$ cat config.mk
export PLATFORM = asap7
export DESIGN_NAME = ma_stage_unit
export DESIGN_NICKNAME = d
export VERILOG_FILES = /design/src/rtl/rv_mem_pkg.sv /design/src/rtl/ma_load_align.sv /design/src/rtl/ma_stage_unit.sv
export SDC_FILE = /design/constraint.sdc
export NUM_CORES = 1
export LEC_CHECK = 0
export BUFFER_PORTS_ARGS = -buffer_cell BUFx4_ASAP7_75t_R
export CAP_MARGIN = 20
export CORE_ASPECT_RATIO = 0.9
export CORE_UTILIZATION = 30
export CORNER = BC
export CTS_CLUSTER_SIZE = 20
export DETAILED_ROUTE_END_ITERATION = 10
export GPL_TIMING_DRIVEN = 0
export PLACE_DENSITY_LB_ADDON = 0.3
export REMOVE_ABC_BUFFERS = 1
export SLEW_MARGIN = 20
export SYNTH_ARGS = -nofsm -noshare
export SYNTH_HDL_FRONTEND = slang
export SYNTH_SLANG_ARGS = --single-unit
$ cat constraint.sdc
# times in ps, capacitances in fF
create_clock -name CLK -period 880 [get_ports CLK]
set_input_delay 132 -clock CLK [delete_from_list [all_inputs] [get_ports CLK]]
set_output_delay 132 -clock CLK [all_outputs]
set_load 1 [all_outputs]
$ cat src/rtl/rv_mem_pkg.sv
// Shared memory-access encodings for the RV32IM MA and WB stages.
// Holds load/store size codes, MA state encoding and writeback selector codes.
// No logic; constants and types only.
package rv_mem_pkg;

  // Load/store size encoding carried on MA_MR / MA_MW
  localparam logic [1:0] MEM_NONE = 2'b00;
  localparam logic [1:0] MEM_BYTE = 2'b01;
  localparam logic [1:0] MEM_HALF = 2'b10;
  localparam logic [1:0] MEM_WORD = 2'b11;

  // Writeback source selector, decoded by the WB stage
  localparam logic [1:0] WREG_ALU = 2'b00;
  localparam logic [1:0] WREG_MEM = 2'b01;
  localparam logic [1:0] WREG_PC4 = 2'b10;
  localparam logic [1:0] WREG_IMM = 2'b11;

  // MA stage access state
  typedef enum logic {
    MA_IDLE = 1'b0,
    MA_WAIT = 1'b1
  } ma_state_t;

endpackage

$ cat src/rtl/ma_load_align.sv
// Load data extractor: selects the addressed byte/half of a memory word and extends it.
// Purely combinational, zero latency.
// No handshake; also usable by forwarding logic.
module ma_load_align
  import rv_mem_pkg::*;
(
  input  logic [31:0] rdata,
  input  logic [1:0]  addr_lo,
  input  logic [1:0]  size,
  input  logic        unsigned_ld,
  output logic [31:0] load_val
);

  logic [31:0] byte_sh;
  logic [31:0] half_sh;

  // Move the addressed lane down to bit 0
  assign byte_sh = rdata >> {addr_lo, 3'b000};
  assign half_sh = rdata >> {addr_lo[1], 4'b0000};

  // Extend the selected lane according to size and signedness
  always_comb begin
    load_val = 32'h0;
    case (size)
      MEM_BYTE: load_val = unsigned_ld ? {24'h0, byte_sh[7:0]}
                                       : {{24{byte_sh[7]}}, byte_sh[7:0]};
      MEM_HALF: load_val = unsigned_ld ? {16'h0, half_sh[15:0]}
                                       : {{16{half_sh[15]}}, half_sh[15:0]};
      MEM_WORD: load_val = rdata;
      default:  load_val = 32'h0;
    endcase
  end

endmodule

$ cat src/rtl/ma_stage_unit.sv
// Memory-access stage: drives DMEM handshakes, aligns store data, extracts loads, registers MA/WB.
// Latency: one cycle with no access or zero-wait ACK; otherwise stalls until ACK or timeout abort.
// Backpressure: STALL_MA freezes upstream while an access waits. Macro MA_MISALIGN_TRAP_EN adds misalign trap.
module ma_stage_unit
  import rv_mem_pkg::*;
#(
  parameter int TIMEOUT_CYCLES = 16
) (
  input  logic        CLK,
  input  logic        RESET,
  input  logic [31:0] MA_PC,
  input  logic [4:0]  MA_ADD,
  input  logic [31:0] MA_DATA,
  input  logic [31:0] MA_SIGN,
  input  logic [1:0]  MA_MR,
  input  logic [1:0]  MA_MW,
  input  logic        MA_UNSIGNED,
  input  logic [1:0]  MA_W_REG,
  input  logic        MA_REG_EN,
  output logic        DMEM_REQ,
  output logic        DMEM_WE,
  output logic [31:0] DMEM_ADDR,
  output logic [31:0] DMEM_WDATA,
  output logic [3:0]  DMEM_BE,
  input  logic [31:0] DMEM_RDATA,
  input  logic        DMEM_ACK,
  output logic        STALL_MA,
  output logic [31:0] WB_PC,
  output logic [4:0]  WB_ADD,
  output logic [31:0] WB_ALU,
  output logic [31:0] WB_MEM,
  output logic [1:0]  WB_W_REG,
  output logic        WB_REG_EN,
`ifdef MA_MISALIGN_TRAP_EN
  output logic        MISALIGN,
  output logic [31:0] TRAP_PC,
`endif
  output logic        MEM_ERR
);

  localparam int CW = (TIMEOUT_CYCLES > 2) ? $clog2(TIMEOUT_CYCLES) : 1;

  ma_state_t      state, state_nxt;
  logic [CW-1:0]  cnt, cnt_nxt;

  logic        access;
  logic        is_store;
  logic [1:0]  size;
  logic [3:0]  be_c;
  logic [31:0] wdata_c;
  logic [31:0] load_val;
  logic        req;
  logic        stall;
  logic        done;
  logic        abort;
  logic        capture;
`ifdef MA_MISALIGN_TRAP_EN
  logic        misalign_c;
  logic        trap;
`endif

  // A store overrides a simultaneous load request
  assign access   = (MA_MR != MEM_NONE) || (MA_MW != MEM_NONE);
  assign is_store = (MA_MW != MEM_NONE);
  assign size     = is_store ? MA_MW : MA_MR;

`ifdef MA_MISALIGN_TRAP_EN
  assign misalign_c = access && (((size == MEM_HALF) && MA_DATA[0]) ||
                                 ((size == MEM_WORD) && (MA_DATA[1:0] != 2'b00)));
`endif

  // Store lane enables and lane-replicated write data
  always_comb begin
    be_c    = 4'b0000;
    wdata_c = MA_SIGN;
    case (size)
      MEM_BYTE: begin
        be_c    = 4'b0001 << MA_DATA[1:0];
        wdata_c = {4{MA_SIGN[7:0]}};
      end
      MEM_HALF: begin
        be_c    = 4'b0011 << {MA_DATA[1], 1'b0};
        wdata_c = {2{MA_SIGN[15:0]}};
      end
      MEM_WORD: begin
        be_c    = 4'b1111;
        wdata_c = MA_SIGN;
      end
      default: begin
        be_c    = 4'b0000;
        wdata_c = MA_SIGN;
      end
    endcase
  end

  ma_load_align u_load_align (
    .rdata       (DMEM_RDATA),
    .addr_lo     (MA_DATA[1:0]),
    .size        (MA_MR),
    .unsigned_ld (MA_UNSIGNED),
    .load_val    (load_val)
  );

  // State register and wait counter; reset drops any half-done access
  always_ff @(posedge CLK or posedge RESET) begin
    if (RESET) begin
      state <= MA_IDLE;
      cnt   <= '0;
    end else begin
      state <= state_nxt;
      cnt   <= cnt_nxt;
    end
  end

  // Next-state decode plus request/stall/completion strobes
  always_comb begin
    state_nxt = state;
    cnt_nxt   = cnt;
    req       = 1'b0;
    stall     = 1'b0;
    done      = 1'b0;
    abort     = 1'b0;
`ifdef MA_MISALIGN_TRAP_EN
    trap      = 1'b0;
`endif
    case (state)
      MA_IDLE: begin
        if (access) begin
`ifdef MA_MISALIGN_TRAP_EN
          if (misalign_c) begin
            trap = 1'b1;
          end else begin
`else
          begin
`endif
            req = 1'b1;
            if (DMEM_ACK) begin
              done = 1'b1;
            end else begin
              stall     = 1'b1;
              state_nxt = MA_WAIT;
              cnt_nxt   = '0;
            end
          end
        end
      end
      MA_WAIT: begin
        req = 1'b1;
        if (DMEM_ACK) begin
          done      = 1'b1;
          state_nxt = MA_IDLE;
          cnt_nxt   = '0;
        end else if (cnt == CW'(TIMEOUT_CYCLES - 1)) begin
          abort     = 1'b1;
          state_nxt = MA_IDLE;
          cnt_nxt   = '0;
        end else begin
          stall   = 1'b1;
          cnt_nxt = cnt + CW'(1);
        end
      end
      default: begin
        state_nxt = MA_IDLE;
        cnt_nxt   = '0;
      end
    endcase
  end

  // Reset masks the decoded outputs so memory sees the request vanish at once
  assign DMEM_REQ   = req & ~RESET;
  assign DMEM_WE    = req & is_store & ~RESET;
  assign STALL_MA   = stall & ~RESET;
  assign DMEM_ADDR  = {MA_DATA[31:2], 2'b00};
  assign DMEM_WDATA = wdata_c;
  assign DMEM_BE    = DMEM_REQ ? be_c : 4'b0000;

  // Advance MA/WB on completion or when nothing needs memory
  assign capture = done || ((state == MA_IDLE) && !access);

  // MA/WB pipeline register; any non-advancing cycle becomes a bubble
  always_ff @(posedge CLK or posedge RESET) begin
    if (RESET) begin
      WB_PC     <= 32'h0;
      WB_ADD    <= 5'h0;
      WB_ALU    <= 32'h0;
      WB_MEM    <= 32'h0;
      WB_W_REG  <= 2'b00;
      WB_REG_EN <= 1'b0;
      MEM_ERR   <= 1'b0;
    end else begin
      MEM_ERR <= abort;
      if (capture) begin
        WB_PC     <= MA_PC;
        WB_ADD    <= MA_ADD;
        WB_ALU    <= MA_DATA;
        WB_MEM    <= (done && !is_store) ? load_val : 32'h0;
        WB_W_REG  <= MA_W_REG;
        WB_REG_EN <= MA_REG_EN;
      end else begin
        WB_REG_EN <= 1'b0;
      end
    end
  end

`ifdef MA_MISALIGN_TRAP_EN
  // Misaligned access: one-cycle flag and faulting PC capture
  always_ff @(posedge CLK or posedge RESET) begin
    if (RESET) begin
      MISALIGN <= 1'b0;
      TRAP_PC  <= 32'h0;
    end else begin
      MISALIGN <= trap;
      if (trap) TRAP_PC <= MA_PC;
    end
  end
`endif

endmodule

==> metrics, run 1 <==
syn avg cell area=0.132 sq um; CP startpoint=MA_MR[0]; post-synthesis instance total=slightly below 700; first-pass GRT wire length=between 3000 and 4000 microns; antenna viol nets, final=0; vias per inst=between 6 and 7; Die X=between 20 and 25 microns; Starting DRT DRC Count=135; delay of the slowest cell on the worst path=between 60 and 70 ps; router iterations before antenna repair=4; max_slew headroom=-15.8%; RePlAce Congestion=roughly 0.6; ANT cells=0; Reg2Reg Depth=3; Critical Path RT=approximately 750 ps; FF-to-FF End=WB_REG_EN$_DFF_PP0_; Worst Setup Start Kind=primary input; Crit. End Element=primary output; PostCTS Resize Cnt=0; CTS Hold Bufs=0; endpoints failing setup=0; most used cell, CP=BUFx4; Fillers=1537; Final Hold Viols=0; clk buf depth=2; Net Sw Frac=around 34%; sequential power share=37.5%; Place WS=roughly 370 ps; CP Class=in -> out; number of port buffers=317; RR Startpoint=state$_DFF_PP0_; clock share of power=between 20% and 30%; Vias=between 7000 and 8000; GR Util All Layers=under 10%; RSZ-0062 raised after global routing=no; Max Cap Viol=0; Root Driver=BUFx4; vias in the first global route=between 6000 and 7000; worst clock skew=3.29 ps; pwr dens=~3300 mW/mm^2; area grow syn2layout=41.5%; fin crit period=a little over 500 ps; cell-internal power=0.278 mW; TritonCTS Buffers=9; total wire length=~2500 microns; synthesis warning total=1; Final Max Slew Viols=40; Routed WL per cell=2.16 microns; # rows=60; H-tree depth reported by CTS=3; CP endpoint=DMEM_WDATA[29]; CP cell instances=BUFx4 -> INVx2 -> OAI21x1 -> NAND2x1 -> NAND2x2 -> OA21x2 -> BUFx4; postcts setup bufs=0; GRT overflow=0; Clk pin slew, worst setup/hold paths=approximately 25 ps; WP buf/inv=3; class of the worst hold path=reg -> reg; hpwl dp=between 1500 and 2000 microns; placed cells=1157; clk sink count=between 100 and 150; Logic pwr share=between 30 and 40%; Critical Path AT=about 370 ps; CP delay by family, top=simple AND/OR/NAND/NOR gates; Crit-path slowest cell=NAND2x1; Setup TNS Final=0 ps; Yosys reg bits=110; slew of the pin with the lowest slew margin=around 370 ps; Residual DRC=0; Leak=roughly 67 nW; CP Depth=7; reg-to-reg setup timing slack=around 580 ps; non-filler instance count after layout=between 1000 and 1500; post-synthesis sequential area ratio=46.0%; worst setup margin=374 ps; violated checks=max-slew violations; nets@finish=roughly 1200; largest net degree at the start of global routing=between 90 and 100; most common cell after layout, fill and taps aside=BUFx4; core area=around 300 sq um; period utilization=a little under three fifths; Switch Pwr=0.141 mW; VDD IR max=slightly above 1000 uV; Achievable Freq=about 2 GHz; I/O pin cnt=320; share of cells above drive strength 1=a little under half; synthesized cell area=~91 sq um; maximum net fanout on the critical path=25; die height=~18 microns; worst skew pair latency=between 50 and 60 ps; Netlist cell types=38; status=finished, violations left; initial core utilization=between 30% and 40%; CTS tree=done; most frequent cells in the layout=326 x BUFx4, 125 x AO21x1, 112 x INVx1; die area=about 380 sq um
==> how the worst min path moves through the flow <==
stage / slack (ps) / cells past startpoint / from / to
final: 39 / 1 / WB_MEM[18]$_DFFE_PP0P_ / WB_MEM[18]$_DFFE_PP0P_
after global routing: 40 / 1 / WB_MEM[29]$_DFFE_PP0P_ / WB_MEM[29]$_DFFE_PP0P_
after CTS: 39 / 1 / WB_MEM[29]$_DFFE_PP0P_ / WB_MEM[29]$_DFFE_PP0P_
after detailed placement: 38 / 1 / WB_MEM[27]$_DFFE_PP0P_ / WB_MEM[27]$_DFFE_PP0P_
after global placement: 38 / 1 / WB_MEM[23]$_DFFE_PP0P_ / WB_MEM[23]$_DFFE_PP0P_
after floorplan: 37 / 1 / WB_MEM[16]$_DFFE_PP0P_ / WB_MEM[16]$_DFFE_PP0P_
==> cells in the mapped netlist, drive strengths merged <==
| cell | instances | share of area (%) |
|---|---|---|
| OA22 | 8 | 1.3 |
| AOI22 | 1 | 0.16 |
| AND3 | 44 | 4.3 |
| AOI21 | 2 | 0.26 |
| TIEHI | 1 | 0.048 |
| AO32 | 3 | 0.39 |
| AND2 | 91 | 8.9 |
| AO22 | 17 | 2.5 |
| NOR2 | 7 | 0.74 |
| OR3 | 4 | 0.39 |
| XNOR2 | 1 | 0.18 |
| TIELO | 1 | 0.048 |
| NAND3 | 1 | 0.18 |
| AO21 | 137 | 13 |
| OR2 | 3 | 0.29 |
| AO221 | 1 | 0.16 |
| NAND2 | 21 | 2.1 |
| AND4 | 3 | 0.35 |
| OAI22 | 16 | 2.6 |
| INV | 115 | 5.6 |
| OAI21 | 4 | 0.51 |
| DFFASRHQN | 110 | 46 |
| BUF | 78 | 7.2 |
| AO222 | 7 | 1.4 |
| XOR2 | 1 | 0.18 |
| OA21 | 9 | 1.0 |
==> per-layer routing <==
layer  part of all wire, %  wire (microns)  vias up  GRT usage [%]
M5                     6.2             158        2           3.21
M1                       -               -     2813              -
M6                       0               0        0              0
M4                      13             340      166           4.65
M3                      41            1050      535           13.5
M2                      39             983     3954           18.0
M7                       0               0        -              0
==> sequential cells by signal, summed over array words and instances, names as in the netlist <==
name	flops
MEM_ERR	1
WB_ADD	5
WB_ALU	32
WB_MEM	32
WB_PC	32
WB_REG_EN	1
WB_W_REG	2
cnt	4
state	1
==> logic make-up (layout without fill, tap and decap cells) <==
group,count (synthesis),in the layout,synth area share (%)
other,2,112,0.0966
AOI/OAI and AO/OA,205,205,23.6
buffers and inverters,193,452,12.7
xor gates and xnor gates,2,2,0.354
and+or+nand+nor,174,174,17.2
DFF,110,110,46.0
==> worst reg2reg max path, stage delays in order, from the launching register on <==
cell and delay, ps:
DFFASRHQNx1 61, AND4x2 40, OR2x4 38, AND2x2 151
==> final cells by class <==
| cell class | instances | area (sq um) | share of cell area, % |
|---|---|---|---|
| Sequential cell | 110 | 41.7 | 32.5 |
| Inverter | 115 | 5.09 | 3.97 |
| Tap cell | 120 | 3.50 | 2.73 |
| Multi-Input combinational cell | 381 | 37.3 | 29.1 |
| Clock buffer | 10 | 0.991 | 0.774 |
| Timing Repair Buffer | 321 | 33.6 | 26.2 |
| Clock inverter | 6 | 1.06 | 0.830 |
| Tie cell | 112 | 4.90 | 3.82 |
==> power groups by stage <==
stage / Sequential, mW / Clock, mW / Combinational [mW]
after CTS: 0.157 / 0.105 / 0.159
after detailed placement: 0.161 / 0 / 0.159
after floorplan: 0.161 / 0 / 0.0776
after global routing: 0.157 / 0.110 / 0.166
after global placement: 0.162 / 0 / 0.157
final: 0.157 / 0.103 / 0.159
==> through the flow <==
stage               cell area (sq um)  util [%]  hold WS [ps]  total power, mW
floorplan                        88.9         -          37.3            0.239
global placement                  125      42.2          38.3            0.319
detailed placement                125      42.4          38.5            0.320
CTS                               128      43.1          39.1            0.422
global route                      128      43.3          40.0            0.434
finish                            128      43.3          38.9            0.419
No activity file was read; power rests on OpenSTA's default activity.
==> inputs of run 2 (changes only) <==
- ABC_AREA: default -> 1
- clock period: 880 -> 520 ps (I/O delays scaled with it)
==> run 2 against run 1 <==
  * The run now ends clean
  * Non-clock buffer count is 5 higher
  * First-iteration DRC count is 46% lower
  * Setup slack worse by 220 ps
  * Hold slack worse by 0.76 ps
  * Cell count is 12% higher
  * Critical path depth is 2 lower
  * Final area is 11% higher
  * Synthesized cell count is 19% higher
  * Power is 76% higher
  * Sequential power is 76% higher
  * Global-route usage is 0.055 points lower
==> metrics, run 2 <==
status=completed; CTS tree=done; I/O pin cnt=320 (unchanged); Routed WL per cell=2.07 microns (-4.3%); H-tree depth reported by CTS=3 (unchanged); synthesized cell area=103 sq um (+14%); post-synthesis sequential area ratio=40.4% (-5.7 points); Final Hold Viols=0 (unchanged); ANT cells=0 (unchanged); WHS=38.1 ps (-0.761 ps); Place WS=128 ps (-247 ps); Max Cap Viol=0 (unchanged); die height=19.6 microns (+6.1%); die area=423 sq um (+13%); synthesis warning total=1 (unchanged); largest net degree at the start of global routing=45 (-51%); max_slew headroom=44.6% (+60 points); vias in the first global route=7357 (+8.3%); top cells by area, synth=DFFASRHQNx1 40%, OAI21x1 19%, NAND2x1 15%; hpwl dp=2130 microns (+10%); CTS Hold Bufs=0 (unchanged); RePlAce Congestion=0.551 (-6.1%); share of cells above drive strength 1=32.7% (-13 points); Critical Path AT=292 ps (-81 ps); Worst Setup Start Kind=primary input; maximum net fanout on the critical path=30 (+20%); biggest regs=WB_ALU: 32 flops, WB_MEM: 32 flops, WB_PC: 32 flops; most common cell after layout, fill and taps aside=BUFx4; CP Class=in -> out; antenna viol nets, final=0 (unchanged); GRT overflow=0 (unchanged); Synth Flop Type=DFFASRHQNx1; Post-synth ARST share=100% (unchanged); total wire length=2710 microns (+7.0%); clk sink count=110 (unchanged); Residual DRC=0 (unchanged); worst skew pair latency=53 ps (+2 ps); clk buf depth=2 (unchanged); endpoints failing setup=0 (unchanged); Fillers=1752 (+14%); most frequent cells in the layout=326 x BUFx4, 183 x NAND2x1, 172 x OAI21x1; fin crit period=370 ps; slew of the pin with the lowest slew margin=177 ps (-193 ps); vias per inst=6.02 (-5.3%); Achievable Freq=approximately 2.7 GHz; Vias=7901 (+5.8%); initial core utilization=30.7% (+0.033 points); syn avg cell area=0.127 sq um (-3.9%); first-pass GRT wire length=4110 microns (+10%); period utilization=71.2%; Final Max Slew Viols=0 (-100%); Netlist cell types=26 (-32%); Root Driver=BUFx4; RSZ-0062 raised after global routing=no; Yosys reg bits=110 (unchanged); Die X=21.6 microns (+6.1%); router iterations before antenna repair=3 (-1); Synth top cells by count=183 x NAND2x1, 172 x OAI21x1, 139 x INVx1; top-count cell post-synth=NAND2x1; Crit. End Element=primary output; top-area cell type share of the netlist area=40.4% (-5.7 points); pwr dens=5170 mW/mm^2 (+58%); most used cell, CP=BUFx4; area grow syn2layout=38.0%; # rows=64 (+6.7%); RR Startpoint=state$_DFF_PP0_; CP startpoint=MA_DATA[1]; Clk pin slew, worst setup/hold paths=26 ps (about the same); nets@finish=1324 (+11%); PostCTS Resize Cnt=0 (unchanged); worst clock skew=3.32 ps (+0.0232 ps); Crit-path slowest cell=INVx1; VDD IR max=1480 uV (+43%); post-synthesis instance total=814 (+19%); number of port buffers=317 (unchanged); CP cell instances=BUFx4 -> INVx1 -> AO21x1 -> AOI21x1 -> BUFx4; class of the worst hold path=reg -> reg; TritonCTS Buffers=9 (unchanged); GR Util All Layers=7.82% (-0.055 points); Leak=73.6 nW (+9.1%); Starting DRT DRC Count=73 (-46%); Critical Path RT=442 ps (-306 ps); core area=337 sq um (+14%); worst hold start=WB_PC[5]$_DFFE_PP0P_; delay of the slowest cell on the worst path=94 ps (+33 ps); largest area contributor in the netlist=DFFASRHQNx1; worst setup margin=150 ps (-225 ps); postcts setup bufs=0 (unchanged)
[run 2: cell types whose count changed after synthesis, sizes merged, moves of 10 or more]
cell and change:
AND2 -62, AND3 -40, AO21 -123, AO22 -17, AOI21 +10, INV +29, NAND2 +165, NOR2 +30
OAI21 +168, OAI22 -12
[run 2: path summary, 6_finish.rpt]
check	cells past startpoint	slack, ps	endpoint
worst min register to register	1	38	WB_PC[5]$_DFFE_PP0P_
min in group asynchronous	2	45	WB_PC[6]$_DFFE_PP0P_
worst max register to register	10	234	WB_ALU[21]$_DFFE_PP0P_
worst max-delay path	5	150	DMEM_BE[3]
worst min-delay path	1	38	WB_PC[5]$_DFFE_PP0P_
max in group asynchronous	3	401	WB_ADD[1]$_DFFE_PP0P_
[run 2: kinds of logic after synthesis]
family,after synthesis,synth area share (%)
AOI/OAI and AO/OA,213,23.9
buffers and inverters,225,12.7
DFF,110,40.4
other,2,0.0847
and+or+nand+nor,264,22.9
[run 2: per-layer routing]
metal	GRT usage, %	wire length (microns)
M7	0	0
M5	3.03	153
M4	4.51	354
M3	13.6	1130
M2	17.8	1070
M6	0	0
[run 2: worst max-delay path, delay by kind of cell]
kind / cells / cell delay (ps)
AO/OA/AOI/OAI: 2 / 43
buffers and inverters: 3 / 148
[run 2: through the flow]
step / power (mW) / cell area [sq um] / cells / util [%] / TNS (ps)
after floorplan: 0.426 / 101 / 843 / - / -32.0
after global placement: 0.572 / 137 / 1288 / 40.8 / -2155
after detailed placement: 0.568 / 140 / 1297 / 41.7 / 0
after CTS: 0.748 / 143 / 1313 / 42.3 / 0
after global routing: 0.770 / 143 / 1313 / 42.3 / 0
final: 0.737 / 143 / 1313 / 42.3 / 0
[run 2: final cells by class]
class	instances	area [sq um]	area share [%]
tap	128	3.73	2.62
clock inverter	7	1.40	0.981
clock buffer	9	0.919	0.644
timing repair buffer	326	35.2	24.6
tie	112	4.90	3.43
multi-input combinational	477	48.4	33.9
sequential	110	41.7	29.2
inverter	144	6.43	4.51
[run 2: where the power goes]
| group | internal, mW | total (mW) | leakage, nW | switching, mW |
|---|---|---|---|---|
| registers | 0.259 | 0.277 | 12.2 | 0.0184 |
| logic | 0.144 | 0.280 | 60.1 | 0.137 |
| clock network | 0.0545 | 0.179 | 1.29 | 0.125 |
| total | 0.457 | 0.737 | 73.6 | 0.280 |
==> inputs of run 3 (changes only) <==
- ABC_AREA: 1 -> 0
- clock period: 520 -> 310 ps (I/O delays scaled with it)
==> run 3 against run 2 <==
  * The run now ends with max-slew violations unresolved
  * First-iteration DRC count is 86% higher
  * Combinational power is 62% higher
  * Clock power is 63% higher
  * Cell count is 10% lower
  * Largest power group unchanged
  * Setup slack worse by 140 ps
  * Power is 62% higher
  * Clock skew hardly changed
  * Critical path type is now reg -> reg
  * Critical endpoint is now WB_REG_EN$_DFF_PP0_
  * Register-to-register slack worse by 230 ps
==> metrics, run 3 (same netlist as run 1, synthesis figures left out) <==
CTS tree=done; router iterations before antenna repair=3 (unchanged); hpwl dp=1930 microns (-9.2%); biggest regs=WB_ALU: 32 flops, WB_MEM: 32 flops, WB_PC: 32 flops; nets@finish=1196 (-9.7%); M4 Wirelength=342 microns (-3.4%); number of port buffers=317 (unchanged); Clk pin slew, worst setup/hold paths=27 ps (+2 ps); violated checks=max-slew violations; maximum net fanout on the critical path=90 (+200%); ANT cells=0 (unchanged); most frequent cells in the layout=326 x BUFx4, 125 x AO21x1, 112 x INVx1; total wire length=2570 microns (-5.1%); Critical Path RT=349 ps (-93 ps); CP delay by family, top=simple AND/OR/NAND/NOR gates; Root Driver=BUFx4; RePlAce Congestion=0.587 (+6.5%); Residual DRC=0 (unchanged); clk sink count=110 (unchanged); Final Hold Viols=0 (unchanged); period utilization=between 90% and 100%; RSZ-0062 raised after global routing=no; Fillers=1541 (-12%); M3 wire length=1070 microns (-5.4%); clk buf depth=2 (unchanged); CTS Hold Bufs=0 (unchanged); class of the worst hold path=in -> reg; share of cells above drive strength 1=45.4% (+13 points); Achievable Freq=about 3.3 GHz; area grow syn2layout=41.6%; pwr dens=9280 mW/mm^2 (+80%); slew of the pin with the lowest slew margin=362 ps (+185 ps); VDD IR max=2930 uV (+97%); GR Util All Layers=8.00% (+0.18 points); M2 wire length=1000 microns (-6.5%); delay of the slowest cell on the worst path=61 ps (-33 ps); # rows=60 (-6.3%); initial core utilization=30.6% (-0.033 points); most common cell after layout, fill and taps aside=BUFx4; WP buf/inv=0 (-3); Critical Path AT=343 ps (+51 ps); first-pass GRT wire length=3770 microns (-8.4%); fin crit period=304 ps; Crit. End Element=register; largest net degree at the start of global routing=91 (+100%); worst skew pair latency=51 ps (-2 ps); Leak=67.5 nW (-8.3%); WHS=8.60 ps (-29.5 ps); antenna viol nets, final=0 (unchanged); CP cell instances=AND4x2 -> OR2x4 -> AND2x2; Worst Setup Start Kind=register; die area=376 sq um (-11%); GRT overflow=0 (unchanged); placed cells=1157 (-11%); Crit-path slowest cell=DFFASRHQNx1; CP Class=reg -> reg; non-filler instance count after layout=1177 (-10%); core area=296 sq um (-12%); Starting DRT DRC Count=136 (+86%); Final Max Slew Viols=36 (+36); vias per inst=6.36 (+5.7%); Max Cap Viol=0 (unchanged); I/O pin cnt=320 (unchanged); Setup TNS Final=0 ps (unchanged); Die X=20.3 microns (-5.8%); endpoints failing setup=0 (unchanged); vias in the first global route=6791 (-7.7%); status=finished, violations left; Routed WL per cell=2.19 microns (+5.8%); die height=18.5 microns (-5.7%); H-tree depth reported by CTS=3 (unchanged); TritonCTS Buffers=9 (unchanged); max_slew headroom=-13.1% (-58 points); Finished Core Util=43.4% (+1.0 points); Vias=7483 (-5.3%); worst clock skew=3.36 ps (+0.0457 ps)
## run 3: changes by cell type in the layout (fill, tap and decap cells not counted), moves of 7 or more
cell,delta
OAI22x1,+12
AO22x1,+15
INVx1,-26
AO21x2,+12
OAI21x1,-168
AND3x1,+39
NOR2x1,-27
AO21x1,+111
AND2x2,+61
NAND2x1,-164
OA22x2,+8
AOI21x1,-10
AO222x2,+7
## run 3: report_power, final
part / internal, mW / total, mW / leakage [nW] / switching (mW)
Sequential: 0.430 / 0.445 / 12.2 / 0.0149
Combinational: 0.268 / 0.453 / 54.1 / 0.185
Clock: 0.0921 / 0.292 / 1.24 / 0.200
## run 3: area by class of cell
class	count	area (sq um)	area share, %
clock buffers	10	0.991	0.773
clock inverters	6	1.06	0.830
inverters	115	5.09	3.97
multi-input cells	382	37.4	29.2
flip-flops and latches	110	41.7	32.5
well taps	120	3.50	2.73
tie cells	112	4.90	3.82
repair buffers	322	33.6	26.2
## run 3: metrics by stage
| stage | setup WS, ps | cell area, sq um | total power, mW |
|---|---|---|---|
| floorplan | -75.4 | 88.9 | 0.678 |
| global placement | -194 | 125 | 0.906 |
| detailed placement | -24.5 | 125 | 0.908 |
| CTS | 3.33 | 128 | 1.20 |
| global route | 3.59 | 128 | 1.23 |
| finish | 5.69 | 128 | 1.19 |
## run 3: layer usage
metal  share of wire, %  global-route usage (%)  vias to the layer above
M1                    -                       -                     2818
M2                   39                    18.5                     3961
M3                   42                    13.6                      540
M4                   13                    4.65                      162
M5                  6.1                    3.21                        2
M6                    0                       0                        0
M7                    0                       0                        -
## run 3: final timing paths
path                                         from                endpoint  slack (ps)  cells past startpoint
setup / recovery                  state$_DFF_PP0_     WB_REG_EN$_DFF_PP0_           6                      3
min in group asynchronous                   RESET  WB_MEM[23]$_DFFE_PP0P_           9                      2
hold reg to reg            WB_MEM[18]$_DFFE_PP0P_  WB_MEM[18]$_DFFE_PP0P_          39                      1
hold / removal                          MA_ADD[2]   WB_ADD[2]$_DFFE_PP0P_           9                      2
max in group asynchronous                   RESET    WB_PC[8]$_DFFE_PP0P_         231                      3
setup reg to reg                  state$_DFF_PP0_     WB_REG_EN$_DFF_PP0_           6                      3
## run 3: worst reg2reg max path, stage delays in order (launching register included)
cell,delay [ps]
DFFASRHQNx1,61
AND4x2,43
OR2x4,41
AND2x2,147
## run 3: repair_timing
action                     in CTS  in global routing
pin swaps                       1                  2
resized for setup               1                  0
cloned                          1                  0
setup buffers                   0                  1
setup endpoints to repair      17                 16
